### config.mk
export PLATFORM = asap7
export DESIGN_NAME = auto_clear_ctrl
export DESIGN_NICKNAME = d
export VERILOG_FILES = /design/src/rtl/auto_clear_ctrl.sv
export SDC_FILE = /design/constraint.sdc
export NUM_CORES = 1
export LEC_CHECK = 0
export ABC_AREA = 1
export ABC_CLOCK_PERIOD_IN_PS = 230
export BUFFER_PORTS_ARGS = -buffer_cell BUFx2_ASAP7_75t_R
export CAP_MARGIN = 20
export CORE_MARGIN = 2
export CORE_UTILIZATION = 30
export CORNER = BC
export CTS_CLUSTER_DIAMETER = 25
export DETAILED_ROUTE_END_ITERATION = 8
export GPL_ROUTABILITY_DRIVEN = 0
export PLACE_DENSITY_LB_ADDON = 0.15
export SETUP_SLACK_MARGIN = 40.0
export SLEW_MARGIN = 20
export SYNTH_ARGS = -nofsm -noshare
export SYNTH_HDL_FRONTEND = slang
export SYNTH_SLANG_ARGS = --single-unit
export TNS_END_PERCENT = 30
### constraint.sdc
# times in ps, capacitances in fF
create_clock -name Clk -period 230 [get_ports Clk]
set_input_delay 11.5 -clock Clk [delete_from_list [all_inputs] [get_ports Clk]]
set_output_delay 11.5 -clock Clk [all_outputs]
set_load 2 [all_outputs]
### src/rtl/auto_clear_ctrl.sv
// Per-bit self-clearing control register: written 1s raise a bit that drops either
// after a fixed pulse width (timer mode) or on acknowledge / timeout (ack mode).
module auto_clear_ctrl #(
    parameter int               WIDTH        = 8,
    parameter int               PULSE_CYCLES = 1,
    parameter logic [WIDTH-1:0] ACK_MASK     = '0,
    parameter int               TIMEOUT      = 16
) (
    input  logic             Clk,
    input  logic             Rst,
    input  logic             Wr_en,
    input  logic [WIDTH-1:0] Wr_data,
    input  logic [WIDTH-1:0] Ack,
    input  logic [WIDTH-1:0] Flag_clr,
    output logic [WIDTH-1:0] Out,
    output logic [WIDTH-1:0] Timeout_flag,
    output logic             Busy
);

    localparam int CNT_MAX = (PULSE_CYCLES > TIMEOUT) ? PULSE_CYCLES : TIMEOUT;
    localparam int CW      = $clog2(CNT_MAX + 1);

    localparam logic [CW-1:0] PULSE_LD   = CW'(PULSE_CYCLES);
    localparam logic [CW-1:0] TIMEOUT_LD = CW'(TIMEOUT);
    localparam logic [CW-1:0] CNT_LAST   = CW'(1);

    logic [WIDTH-1:0] out_q;
    logic [WIDTH-1:0] out_d;
    logic [WIDTH-1:0] flag_q;
    logic [WIDTH-1:0] flag_d;
    logic [CW-1:0]    cnt_q [WIDTH];
    logic [CW-1:0]    cnt_d [WIDTH];

    // The counter holds the number of high cycles still remaining, so the bit
    // drops on the edge where it reads 1. An ack on that same edge beats the timeout.
    always_comb begin
        out_d  = out_q;
        flag_d = flag_q & ~Flag_clr;
        cnt_d  = cnt_q;
        for (int i = 0; i < WIDTH; i++) begin
            if (!out_q[i]) begin
                if (Wr_en && Wr_data[i]) begin
                    out_d[i] = 1'b1;
                    cnt_d[i] = ACK_MASK[i] ? TIMEOUT_LD : PULSE_LD;
                end
            end else if (ACK_MASK[i] && Ack[i]) begin
                out_d[i] = 1'b0;
                cnt_d[i] = '0;
            end else if (cnt_q[i] == CNT_LAST) begin
                out_d[i] = 1'b0;
                cnt_d[i] = '0;
                if (ACK_MASK[i]) begin
                    flag_d[i] = 1'b1;
                end
            end else begin
                cnt_d[i] = cnt_q[i] - 1'b1;
            end
        end
    end

    always_ff @(posedge Clk) begin
        if (Rst) begin
            out_q  <= '0;
            flag_q <= '0;
            for (int i = 0; i < WIDTH; i++) begin
                cnt_q[i] <= '0;
            end
        end else begin
            out_q  <= out_d;
            flag_q <= flag_d;
            cnt_q  <= cnt_d;
        end
    end

    assign Out          = out_q;
    assign Timeout_flag = flag_q;
    assign Busy         = |out_q;

endmodule

### asap7_excerpts/config.mk
# Some lines of asap7/config.mk
# The design's config.mk overrides what is set with ?=.
export DONT_USE_CELLS          = *x1p*_ASAP7* *xp*_ASAP7*
export DONT_USE_CELLS          += SDF* ICG*
export IO_PLACER_H             ?= M4
export IO_PLACER_V             ?= M5
export PLACE_DENSITY ?= 0.60
export MIN_ROUTING_LAYER       ?= M2
export MIN_CLK_ROUTING_LAYER   ?= M4
export MAX_ROUTING_LAYER       ?= M7
### asap7_excerpts/tech.lef
# Some lines of asap7/lef/asap7_tech_1x_201209.lef
LAYER M2
  TYPE ROUTING ;
  DIRECTION HORIZONTAL ;
  WIDTH 0.018 ;
  PITCH 0.045 0.036 ;
END M2
LAYER M3
  TYPE ROUTING ;
  DIRECTION VERTICAL ;
  PITCH 0.036 ;
  WIDTH 0.018 ;
END M3
LAYER M4
  TYPE ROUTING ;
  DIRECTION HORIZONTAL ;
  PITCH 0.048 ;
  WIDTH 0.024 ;
END M4
LAYER M5
  TYPE ROUTING ;
  DIRECTION VERTICAL ;
  PITCH 0.048 ;
  WIDTH 0.024 ;
END M5
LAYER M6
  TYPE ROUTING ;
  DIRECTION HORIZONTAL ;
  PITCH 0.064 ;
  WIDTH 0.032 ;
END M6
LAYER M7
  TYPE ROUTING ;
  DIRECTION VERTICAL ;
  PITCH 0.064 ;
  WIDTH 0.032 ;
  TYPE ROUTING ;
  DIRECTION VERTICAL ;
END M7
# Some lines of asap7/lef/asap7sc7p5t_28_R_1x_220121a.lef
SITE asap7sc7p5t
  CLASS CORE ;
  SIZE 0.054 BY 0.270 ;
END asap7sc7p5t
### asap7_excerpts/setRC.tcl
# Some lines of asap7/setRC.tcl
# kohm/um and fF/um, for estimates until the routed wires are extracted.
set_layer_rc -layer M2 -resistance 4.62311E-02 -capacitance 1.84542E-01
set_layer_rc -layer M3 -resistance 3.63251E-02 -capacitance 1.53955E-01
set_layer_rc -layer M4 -resistance 2.03083E-02 -capacitance 1.89434E-01
set_layer_rc -layer M5 -resistance 1.93005E-02 -capacitance 1.71593E-01
set_layer_rc -layer M6 -resistance 1.18619E-02 -capacitance 1.76146E-01
set_layer_rc -layer M7 -resistance 1.25311E-02 -capacitance 1.47030E-01
set_wire_rc -signal -resistance 3.23151E-02 -capacitance 1.73323E-01
set_wire_rc -clock -resistance 5.13971E-02 -capacitance 1.44549E-01
### asap7_excerpts/cells.lib
/* Excerpt of the cell library that the flow read, with its values unchanged. It holds, for a
   selection of cell families, the type with the most instances after synthesis of the first run.
   Some cells of the worst setup path after synthesis of the first run are included. Some of that
   path's arcs have their delay table, with only the index points near the path's slews and loads.
   Further tables are examples, with their first few index points only. Units and nominal
   conditions, the same in each file, are given once. Other cells, attributes and tables are
   omitted. */
/* asap7/lib/NLDM/asap7sc7p5t_AO_RVT_FF_nldm_211120.lib.gz */
library (asap7sc7p5t_AO_RVT_FF_nldm_211120) {
  delay_model : table_lookup;
  capacitive_load_unit (1,ff);
  leakage_power_unit : "1pW";
  time_unit : "1ps";
  voltage_unit : "1V";
  nom_temperature : 0;
  nom_voltage : 0.77;
  operating_conditions (PVT_0P77V_0C) {
    process : 1;
    temperature : 0;
    voltage : 0.77;
  }
  cell (AOI21x1_ASAP7_75t_R) {
    area : 0.11664;
    leakage_power () {
      value : 80.7926;
    }
    pin (Y) {
      direction : output;
      function : "(!A1 * !B) + (!A2 * !B)";
      max_capacitance : 23.04;
    }
    pin (A1) {
      direction : input;
      capacitance : 1.23979;
    }
    pin (A2) {
      direction : input;
      capacitance : 1.08977;
    }
    pin (B) {
      direction : input;
      capacitance : 1.24162;
    }
  }
}
/* asap7/lib/NLDM/asap7sc7p5t_INVBUF_RVT_FF_nldm_220122.lib.gz */
library (asap7sc7p5t_INVBUF_RVT_FF_nldm_211120) {
  cell (INVx1_ASAP7_75t_R) {
    area : 0.04374;
    leakage_power () {
      value : 32.6162;
    }
    pin (Y) {
      direction : output;
      function : "!A";
      max_capacitance : 46.08;
    }
    pin (A) {
      direction : input;
      capacitance : 0.683716;
    }
  }
}
/* asap7/lib/NLDM/asap7sc7p5t_OA_RVT_FF_nldm_211120.lib.gz */
library (asap7sc7p5t_OA_RVT_FF_nldm_211120) {
  lu_table_template (delay_template_7x7_x1) {
    variable_1 : input_net_transition;
    variable_2 : total_output_net_capacitance;
  }
  cell (OAI21x1_ASAP7_75t_R) {
    area : 0.11664;
    pin (Y) {
      direction : output;
      function : "(!A1 * !A2) + (!B)";
      max_capacitance : 46.08;
      timing () {
        related_pin : "A2";
        timing_sense : negative_unate;
        timing_type : combinational;
        cell_fall (delay_template_7x7_x1) {
          index_1 ("10, 20, 40");
          index_2 ("1.44, 2.88, 5.76");
          values ( \
            "8.62288, 11.5487, 17.3292", \
            "10.1542, 13.3661, 19.3591", \
            "12.3779, 16.1787, 22.8269" \
          );
        }
      }
    }
    pin (A1) {
      direction : input;
      capacitance : 1.23921;
    }
    pin (A2) {
      direction : input;
      capacitance : 1.07892;
    }
    pin (B) {
      direction : input;
      capacitance : 1.37889;
    }
  }
}
/* asap7/lib/NLDM/asap7sc7p5t_SIMPLE_RVT_FF_nldm_211120.lib.gz */
library (asap7sc7p5t_SIMPLE_RVT_FF_nldm_250407) {
  lu_table_template (delay_template_7x7) {
    variable_1 : input_net_transition;
    variable_2 : total_output_net_capacitance;
  }
  cell (NAND2x2_ASAP7_75t_R) {
    area : 0.1458;
    pin (Y) {
      direction : output;
      function : "(!A) + (!B)";
      max_capacitance : 92.16;
      timing () {
        related_pin : "A";
        timing_sense : negative_unate;
        timing_type : combinational;
        cell_rise (delay_template_7x7) {
          index_1 ("20, 40, 80");
          index_2 ("1.44, 2.88");
          values ( \
            "12.2252, 14.6549", \
            "16.3774, 19.5022", \
            "22.4811, 26.5498" \
          );
        }
      }
      timing () {
        related_pin : "B";
        timing_sense : negative_unate;
        timing_type : combinational;
        cell_rise (delay_template_7x7) {
          index_1 ("10, 20, 40");
          index_2 ("2.88, 5.76");
          values ( \
            "10.0419, 14.0515", \
            "12.9648, 17.418", \
            "17.103, 22.9483" \
          );
        }
      }
    }
    pin (A) {
      direction : input;
      capacitance : 2.09909;
    }
    pin (B) {
      direction : input;
      capacitance : 2.22176;
    }
  }
  cell (NOR2x2_ASAP7_75t_R) {
    area : 0.1458;
    cell_leakage_power : 91.7483;
    leakage_power () {
      value : 91.7483;
    }
    pin (Y) {
      direction : output;
      function : "(!A * !B)";
      max_capacitance : 92.16;
      timing () {
        related_pin : "B";
        timing_sense : negative_unate;
        timing_type : combinational;
        cell_rise (delay_template_7x7) {
          index_1 ("5, 10, 20");
          index_2 ("1.44, 2.88");
          values ( \
            "6.09016, 8.06951", \
            "7.48035, 9.57951", \
            "9.25752, 12.0381" \
          );
        }
        cell_fall (delay_template_7x7) {
          index_1 ("10, 20");
          index_2 ("1.44, 2.88, 5.76");
          values ( \
            "7.20706, 9.18673, 12.7118", \
            "8.93499, 11.553, 15.7468" \
          );
        }
      }
    }
    pin (A) {
      direction : input;
      capacitance : 2.10831;
    }
    pin (B) {
      direction : input;
      capacitance : 2.22658;
    }
  }
}
/* asap7/lib/NLDM/asap7sc7p5t_SEQ_RVT_FF_nldm_220123.lib */
library (asap7sc7p5t_SEQ_RVT_FF_nldm_220123) {
  lu_table_template (delay_template_7x7) {
    variable_1 : input_net_transition;
    variable_2 : total_output_net_capacitance;
  }
  power_lut_template (passive_power_template_7x1) {
    variable_1 : input_transition_time;
  }
  cell (DFFHQNx1_ASAP7_75t_R) {
    area : 0.2916;
    leakage_power () {
      value : 150.698;
    }
    pin (QN) {
      direction : output;
      function : "IQN";
      max_capacitance : 46.08;
      timing () {
        related_pin : "CLK";
        timing_sense : non_unate;
        timing_type : rising_edge;
        cell_fall (delay_template_7x7) {
          index_1 ("5, 10, 20");
          index_2 ("1.44, 2.88, 5.76");
          values ( \
            "35.789, 41.5655, 50.4255", \
            "37.3171, 43.095, 51.954", \
            "40.0331, 45.8049, 54.6668" \
          );
        }
      }
    }
    pin (CLK) {
      direction : input;
      capacitance : 0.52201;
      internal_power () {
        when : "(!D * !QN)";
        fall_power (passive_power_template_7x1) {
          index_1 ("5, 10, 20");
          values ( \
            "0.729938, 0.724046, 0.718802" \
          );
        }
      }
    }
    pin (D) {
      direction : input;
      capacitance : 0.62135;
    }
    ff (IQN,IQNN) {
      clocked_on : "CLK";
      next_state : "!D";
    }
  }
}
# Word-level counts from Yosys, hierarchy flattened
# Cells that the tools add are included.
[classes]
bitwise_logic = 2
muxes = 48
n_eq_ne = 8
n_reduce_logical = 17
addsub = 8
[ops]
columns = ["cell", "n"]
rows = [
  ["$mux 5", 24],
  ["$eq 5x1->1 const B", 8],
  ["$sub 5x1->5 const B", 8],
  ["$mux 1", 24],
  ["$reduce_bool 2->1", 8],
  ["$and 8x8->8", 1],
  ["$logic_and 1x1->1", 8],
  ["$not 8->8", 1],
  ["$reduce_or 8->1", 1],
]
[totals]
out_inout_bits = 17
input_bits = 27
regBits = 56
wordCells = 93

# Longest topological paths before layout
# Gate-level depths: netlist of the first run.
[logic_depth]
depth_word = 3
depth_mapped = 6
mapped_depth_nobuf = 6

# Worst setup path after synthesis of the first run
# Ideal clock, no wire load.
[synth_path]
path_type = "register to register"
from = "register cnt_q[35] (netlist bit)"
to = "register cnt_q[39] (netlist bit)"
synth_period_minus_slack_ps = 124.0
setup_ps = 15.3
slack_ps = 106.0
t_required_ps = 214.7
arrival_time_ps = 108.7
path_buffers = 0
path_stages_with_launch = 6
path_cell_list = "DFFHQNx1 -> NAND2x2 -> NOR2x2 -> NAND2x2 -> OAI21x1 -> NOR2x2"
[synth_via]
elab_chain_len = 3
elab_cells_between_ends = 4
classes_between = "1 x add/sub; 1 x eq/ne; 2 x mux"
[synth_rtl]
columns = ["item", "line", "text"]
rows = [
  ["start: declaration", "31", "logic [CW-1:0] cnt_q [WIDTH];"],
  ["start signal: assignment", "71", "cnt_q <= cnt_d;"],
  ["$sub 5x1->5 or $eq 5x1->1 (tied branches)", "56, 49", ""],
  ["$mux 5 *", "49", "end else if (cnt_q[i] == CNT_LAST) begin"],
  ["$mux 5 *", "41", "if (!out_q[i]) begin"],
]
# Every way passes the cells marked *; elsewhere a longest branch is shown, timed or not.
# A chain may end at the register's enable or synchronous reset.

# Final worst setup path of the first run
[layout_path]
from = "register out_q[3] (netlist: Out[3])"
to = "output Busy"
[layout_via]
elab_chain_len = 1
[layout_rtl]
columns = ["item", "line", "text"]
rows = [
  ["start: declaration", "27", "logic [WIDTH-1:0] out_q;"],
  ["start signal: assignment", "69", "out_q <= out_d;"],
  ["$reduce_or 8->1", "77", "assign Busy = |out_q;"],
  ["end: declaration", "17", "output logic Busy"],
]
# No other way between the ends.

# The excerpt's cells in the synthesized netlist of the first run
[synth_cells_by_type]
columns = ["cell", "n", "total_area_um2"]
rows = [
  ["DFFHQNx1", 56, 16.330],
  ["AOI21x1", 43, 5.016],
  ["INVx1", 37, 1.618],
  ["NOR2x2", 29, 4.228],
  ["OAI21x1", 26, 3.033],
  ["NAND2x2", 13, 1.895],
  ["other types (19)", 138, 14.347],
  ["all cells", 342, 46.466],
]

# Slew, load and delay along the worst setup path after synthesis of the first run
# Ideal clock, no wire load.
[synth_path_start]
path_type = "register to register"
launch_clk_at_ps = 0.0
[synth_arcs]
columns = ["cell", "pins", "edge_in_out", "input_transition_ps", "fanout", "load_cap_fF", "arc_delay_ps"]
rows = [
  ["DFFHQNx1", "CLK->QN", "rise->fall", 0.0, 3, 4.12, 43.9],
  ["NAND2x2", "A->Y", "fall->rise", 30.6, 2, 2.80, 17.1],
  ["NOR2x2", "B->Y", "rise->fall", 18.9, 4, 5.01, 14.3],
  ["NAND2x2", "B->Y", "fall->rise", 18.1, 3, 4.26, 14.5],
  ["OAI21x1", "A2->Y", "rise->fall", 18.6, 1, 2.22, 11.7],
  ["NOR2x2", "B->Y", "fall->rise", 16.8, 1, 0.62, 7.2],
]
[synth_path_end]
arrival_time_ps = 108.7
t_required_ps = 214.7
slack_ps = 106.0

==> impl_results.md, run 1 <==
- IO Port Bufs: 35
- Worst min-delay path class: in -> reg
- CTS max path bufs: 2
- # clock sinks: 56
- Setup ws final: 49.7 ps
- I/O pin count: 44
- Synthesized cell area: 46.5 um2
- Clock Tree Root: BUFx4
- Leakage: 32.2 nW
- Tot GR Track Use: 3.57%
- Synth unique cells: 25
- Site Rows: 45
- CP Launch Point: Out[3]
- Die area: 270 um2
- Drt total wl: 754 um
- RSZ-0062 raised after global routing: no
- Pre-CTS WS: 80.7 ps
- Post-route ant nets: 0
- Syn Inst Count: 342
- CP Buf/Inv Count: 1
- Vias: 2,768
- Final nets: 431
- P&R area growth vs syn: 15.4%
- Reg-to-Reg End: cnt_q[29]
- Die Ht: 16.4 um
- First-pass GRT wire length: 1250 um
- Overflow after GRT: 0
- Largest net degree at the start of global routing: 25
- Period utilisation layout: 78.4%
- Initial core utilization: 30.9%
- Initial drt markers: 25
- WP depth: 3
- Yosys warnings: 1
- Maximum VDD drop: 4.46 mV
- Seq/Total Area, Yosys: 35.1%
- Crit-path max FO: 7
- # DRC: 0
- Setup TNS: 0 ps
- Worst EP arrival: 169 ps
- Tot Pwr: 0.952 mW
- Crit end category: output port
- Slowest cell on the critical path: DFFHQNx1
- #FFs+latches synth: 56
- ANT cells: 0
- Final Critical Period: 180 ps
- Data required time at the worst endpoint: 219 ps
- Rel. slew slack: 73.2%
- Routed vias/inst: 5.59
- Crit path cell chain: AND4x1 > NAND2x1 > BUFx2
- TritonCTS clock tree: built
- CP peak stage delay: 65 ps
- Avg Inst Size Synth: 0.136 um2
- Post-DP HPWL: 578 um
- PwrDens: 17,800 nW/um2
- Wirelength per Cell: 1.52 um
- Flop2flop setup slack: 91 ps
- Chip width: 16.4 um
- CP top delay family: flip-flops
- TritonRoute pass-1 iters: 2
- CP Launch Type: flop
- Syn_nets: 369
- Fmax: 5.55 GHz
- H-Tree Depth: 2
- Final Hold Vio Count: 0
- Gates resized, CTS repair: 0
- Clk pin slew, worst setup/hold paths: 24 ps
- Worst Reg-to-Reg Cells: 4
- Number of global-route vias before repair: 2,730
- Core area: 150 um2
- Clock Latency Late Sink: 45 ps
- Final max-slew violation count: 0
- Total CTS buffers: 5
- Reg2Reg Launch Point: Out[2]
- Share of cells above drive strength 1: 41.7%
- Worst Setup EP: Busy
- Status: complete, no violations
- Worst hold margin: 6.07 ps
- Max Cap Viol: 0
- Worst Skew: 2.90 ps
- Critical path class: reg -> out
- Worst slew pin tran: 85.8 ps
- Setup violations, final: 0
cells in the mapped netlist (all sizes together):
library cell | n | area share, %
DFFHQN | 56 | 35
NOR2 | 52 | 13
INV | 51 | 5.4
AOI21 | 43 | 11
NAND2 | 36 | 8.4
OAI21 | 26 | 6.5
AND3 | 21 | 5.2
AND2 | 17 | 3.8
BUF | 15 | 4.6
AOI211 | 8 | 3.0
OR2 | 7 | 1.3
OA21 | 6 | 1.3
AND4 | 3 | 0.66
NOR3 | 1 | 0.35
registers in the layout (all words and copies together) (netlist names):
register	cells
Out	8
cnt_q	40
Timeout_flag	8
where the power goes:
group	switching (mW)	internal [mW]	total, mW
combinational	0.116	0.0910	0.207
sequential	0.0408	0.401	0.441
clock	0.131	0.172	0.303
final cells by class:
type,count,area [um2]
sequential,56,16.3
clock inverter,1,0.102
multi-input combinational,220,25.5
fill,715,96.6
inverter,51,2.51
timing repair buffer,70,5.19
tap,90,2.62
clock buffer,7,1.39
worst min path at each step:
stage / start / endpoint / cells past startpoint
after floorplan: Flag_clr[0] / Timeout_flag[0] / 2
after global placement: Flag_clr[6] / Timeout_flag[6] / 3
after detailed placement: Flag_clr[3] / Timeout_flag[3] / 3
after CTS: Wr_data[2] / Out[2] / 5
after global routing: Wr_data[3] / Out[3] / 5
final: Wr_data[4] / Out[4] / 5
per-layer routing:
metal  vias to the layer above  track usage, %  wire [um]
M7                           -               0          0
M2                        1457            7.59        317
M6                           0               0          0
M5                           0            1.11         24
M4                          24            1.67         61
M3                          85            7.00        350
M1                        1202               -          -
through the flow:
step / area (um2) / util [%] / instances
finish: 53.6 / 35.7 / 495
global route: 53.6 / 35.7 / 495
CTS: 53.6 / 35.7 / 495
detailed placement: 49.7 / 33.1 / 454
global placement: 49.7 / 33.1 / 454
floorplan: 46.5 / - / 342
placed cells by master, fill, tap and decap left out, types with 2 or more instances in the layout:
master,n
AND3x4,5
DFFHQNx1,56
OA21x2,6
INVx3,3
BUFx24,2
AND2x4,5
AOI21x1,43
NOR2x2,29
AOI211x1,8
OAI21x1,26
AND4x1,3
INVx1,37
NAND2x1,23
BUFx2,68
AND2x2,12
OR2x2,7
NOR2x1,23
BUFx4,5
NAND2x2,13
AND3x1,16
INVx2,10
logic make-up after synthesis:
group | synth area share [%]
AO/OA/AOI/OAI | 21.7
flip-flops | 35.1
buffers and inverters | 10.0
AND/OR/NAND/NOR | 33.2
worst register-to-register path, stage by stage, from the launching register on:
cell and delay [ps]:
DFFHQNx1 66, NOR2x2 27, NAND2x2 17, OAI21x1 13, NOR2x2 9
what timing repair did:
item / CTS / global route
setup endpoints to repair: 0 / 0
hold buffers: 33 / 0
setup buffers: 0 / 0
hold endpoints to repair: 28 / 0
(Power assumes the default switching activity.)
==> inputs of run 2 (changes only) <==
- ABC_CLOCK_PERIOD_IN_PS: 230 -> 160
- clock period: 230 -> 160 ps (I/O delays scaled with it)
==> run 2 against run 1 <==
  * Worst hold slack lost 2.6 ps
  * Clock skew up 0.55 ps
  * Cell count up 7.1%
  * Largest cell class unchanged
  * Critical path depth unchanged
  * Utilization is 3.6 points higher
  * Count of clock-buffer cells in the layout unchanged
  * Cell area rose by 10%
  * Register-to-register slack got worse by 74 ps
  * Non-clock buffer count is 35 higher
==> impl_results.md, run 2 (synthesis gave the netlist of run 1 again) <==
- Tot Pwr: 1.32 mW
- Reg2Reg Launch Point: Out[4]
- Largest net degree at the start of global routing: 25
- Share of cells above drive strength 1: 50.9%
- Combinational power share: 29.6%
- Placed insts: 454
- Design Area, Final: 59.1 um2
- GRT busiest layer: M2
- Maximum VDD drop: 5.74 mV
- Initial drt markers: 42
- Max Cap Viol: 0
- Drt total wl: 801 um
- Final Critical Period: 150 ps
- Overflow after GRT: 0
- Site Rows: 45
- First-pass GRT wire length: 1370 um
- CTS max path bufs: 2
- Largest Register: cnt_q
- Largest register FFs: 40
- Chip width: 16.4 um
- Wirelength per Cell: 1.51 um
- Tot GR Track Use: 3.92%
- Setup violations, final: 0
- Post-DP HPWL: 567 um
- Routed vias/inst: 5.44
- CP Launch Point: Out[6]
- Reg-to-Reg End: cnt_q[19]
- Initial core utilization: 30.9%
- Fmax: 6.68 GHz
- # DRC: 0
- Worst Skew: 3.45 ps
- Most common cell after layout, fill and taps aside: BUFx2
- M4 usage: 1.75%
- Final Hold Vio Count: 0
- Worst min-delay path class: in -> reg
- NetSw: 0.423 mW
- Cell Int Power: 0.895 mW
- Rel. slew slack: 79.2%
- Grt M3 use: 6.99%
- I/O pin count: 44
- Clock Tree Root: BUFx4
- Sequential power share: 47.4%
- Core area: 150 um2
- Status: complete, no violations
- # clock sinks: 56
- Setup TNS: 0 ps
- Area after DPL: 49.7 um2
- CP Launch Type: flop
- Worst slew pin tran: 66.5 ps
- Number of global-route vias before repair: 2,871
- M4 wire length: 53 um
- Pre-CTS WS: 20.9 ps
- Crit-path max FO: 3
- Fin cells: 530
- Setup ws final: 10.4 ps
- Final nets: 466
- P&R area growth vs syn: 27.2%
- Most frequent cells in the layout: 60 x BUFx2, 46 x DFFHQNx1, 43 x AOI21x1
- Leakage: 39.5 nW
- Crit end category: output port
- TritonCTS clock tree: built
- Die area: 270 um2
- M2 Usage GRT: 9.23%
- Worst Setup EP: Busy
- Clock Latency Late Sink: 46 ps
- Clk pwr share: 23.0%
- Worst Reg-to-Reg Cells: 8
- Total CTS buffers: 5
- Wire length on M3: 361 um
- ANT cells: 0
- Vias: 2,883
- H-Tree Depth: 2
- TritonRoute pass-1 iters: 2
- Post-route ant nets: 0
- Die Ht: 16.4 um
- Clk pin slew, worst setup/hold paths: 23 ps
- Core Util, Final: 39.3%
- Period utilisation layout: 93.5%
- Flop2flop setup slack: 18 ps
- PwrDens: 22,300 nW/um2
- RSZ-0062 raised after global routing: yes
- Final max-slew violation count: 0
- Critical path class: reg -> out
- Worst hold margin: 3.49 ps
- Data required time at the worst endpoint: 152 ps
- Switching share of power: 32.1%
- Worst EP arrival: 142 ps
- Wire length on M2: 363 um
- IO Port Bufs: 35
==> run 2: routing by layer <==
metal  part of all wire [%]  vias to the layer above
M6                        0                        0
M5                      2.7                        0
M7                        0                        -
M2                       45                     1521
M4                      6.6                       19
M3                       45                       71
M1                        -                     1272
==> run 2: worst max-delay path: stages, from the launching register on <==
cell and delay, ps:
DFFHQNx2 48, AND4x1 26, NAND2x1 8, BUFx3 14
==> run 2: worst min path at each step <==
stage	startpoint	endpoint	slack, ps	cells past startpoint
finish	Rst	cnt_q[18]	3	4
global route	Wr_data[0]	Out[0]	2	5
CTS	Wr_data[1]	Out[1]	2	5
detailed placement	Flag_clr[1]	Timeout_flag[1]	24	3
global placement	Flag_clr[6]	Timeout_flag[6]	24	3
floorplan	Flag_clr[0]	Timeout_flag[0]	12	2
==> run 2: cell type report <==
cell class | instances | area (um2)
Inverter | 51 | 2.86
Clock buffer | 7 | 0.816
Sequential cell | 56 | 16.5
Multi-Input combinational cell | 220 | 26.0
Tap cell | 90 | 2.62
Fill cell | 731 | 91.1
Timing Repair Buffer | 105 | 10.2
Clock inverter | 1 | 0.0729
==> run 2: power by group through the flow <==
stage / clock network, mW / logic (mW) / registers (mW)
2_1_floorplan: 0 / 0.280 / 0.636
3_3_place_gp: 0 / 0.282 / 0.657
3_5_place_dp: 0 / 0.283 / 0.656
4_1_cts: 0.314 / 0.380 / 0.627
5_1_grt: 0.329 / 0.409 / 0.629
6_report: 0.303 / 0.390 / 0.625
==> run 2: timing repair <==
action                     4_1_cts  5_1_grt
hold endpoints to repair        37        0
setup buffers                   26        9
setup endpoints to repair       49       58
pin swaps                       43        4
gates resized for setup         83        4
hold buffers                    33        0
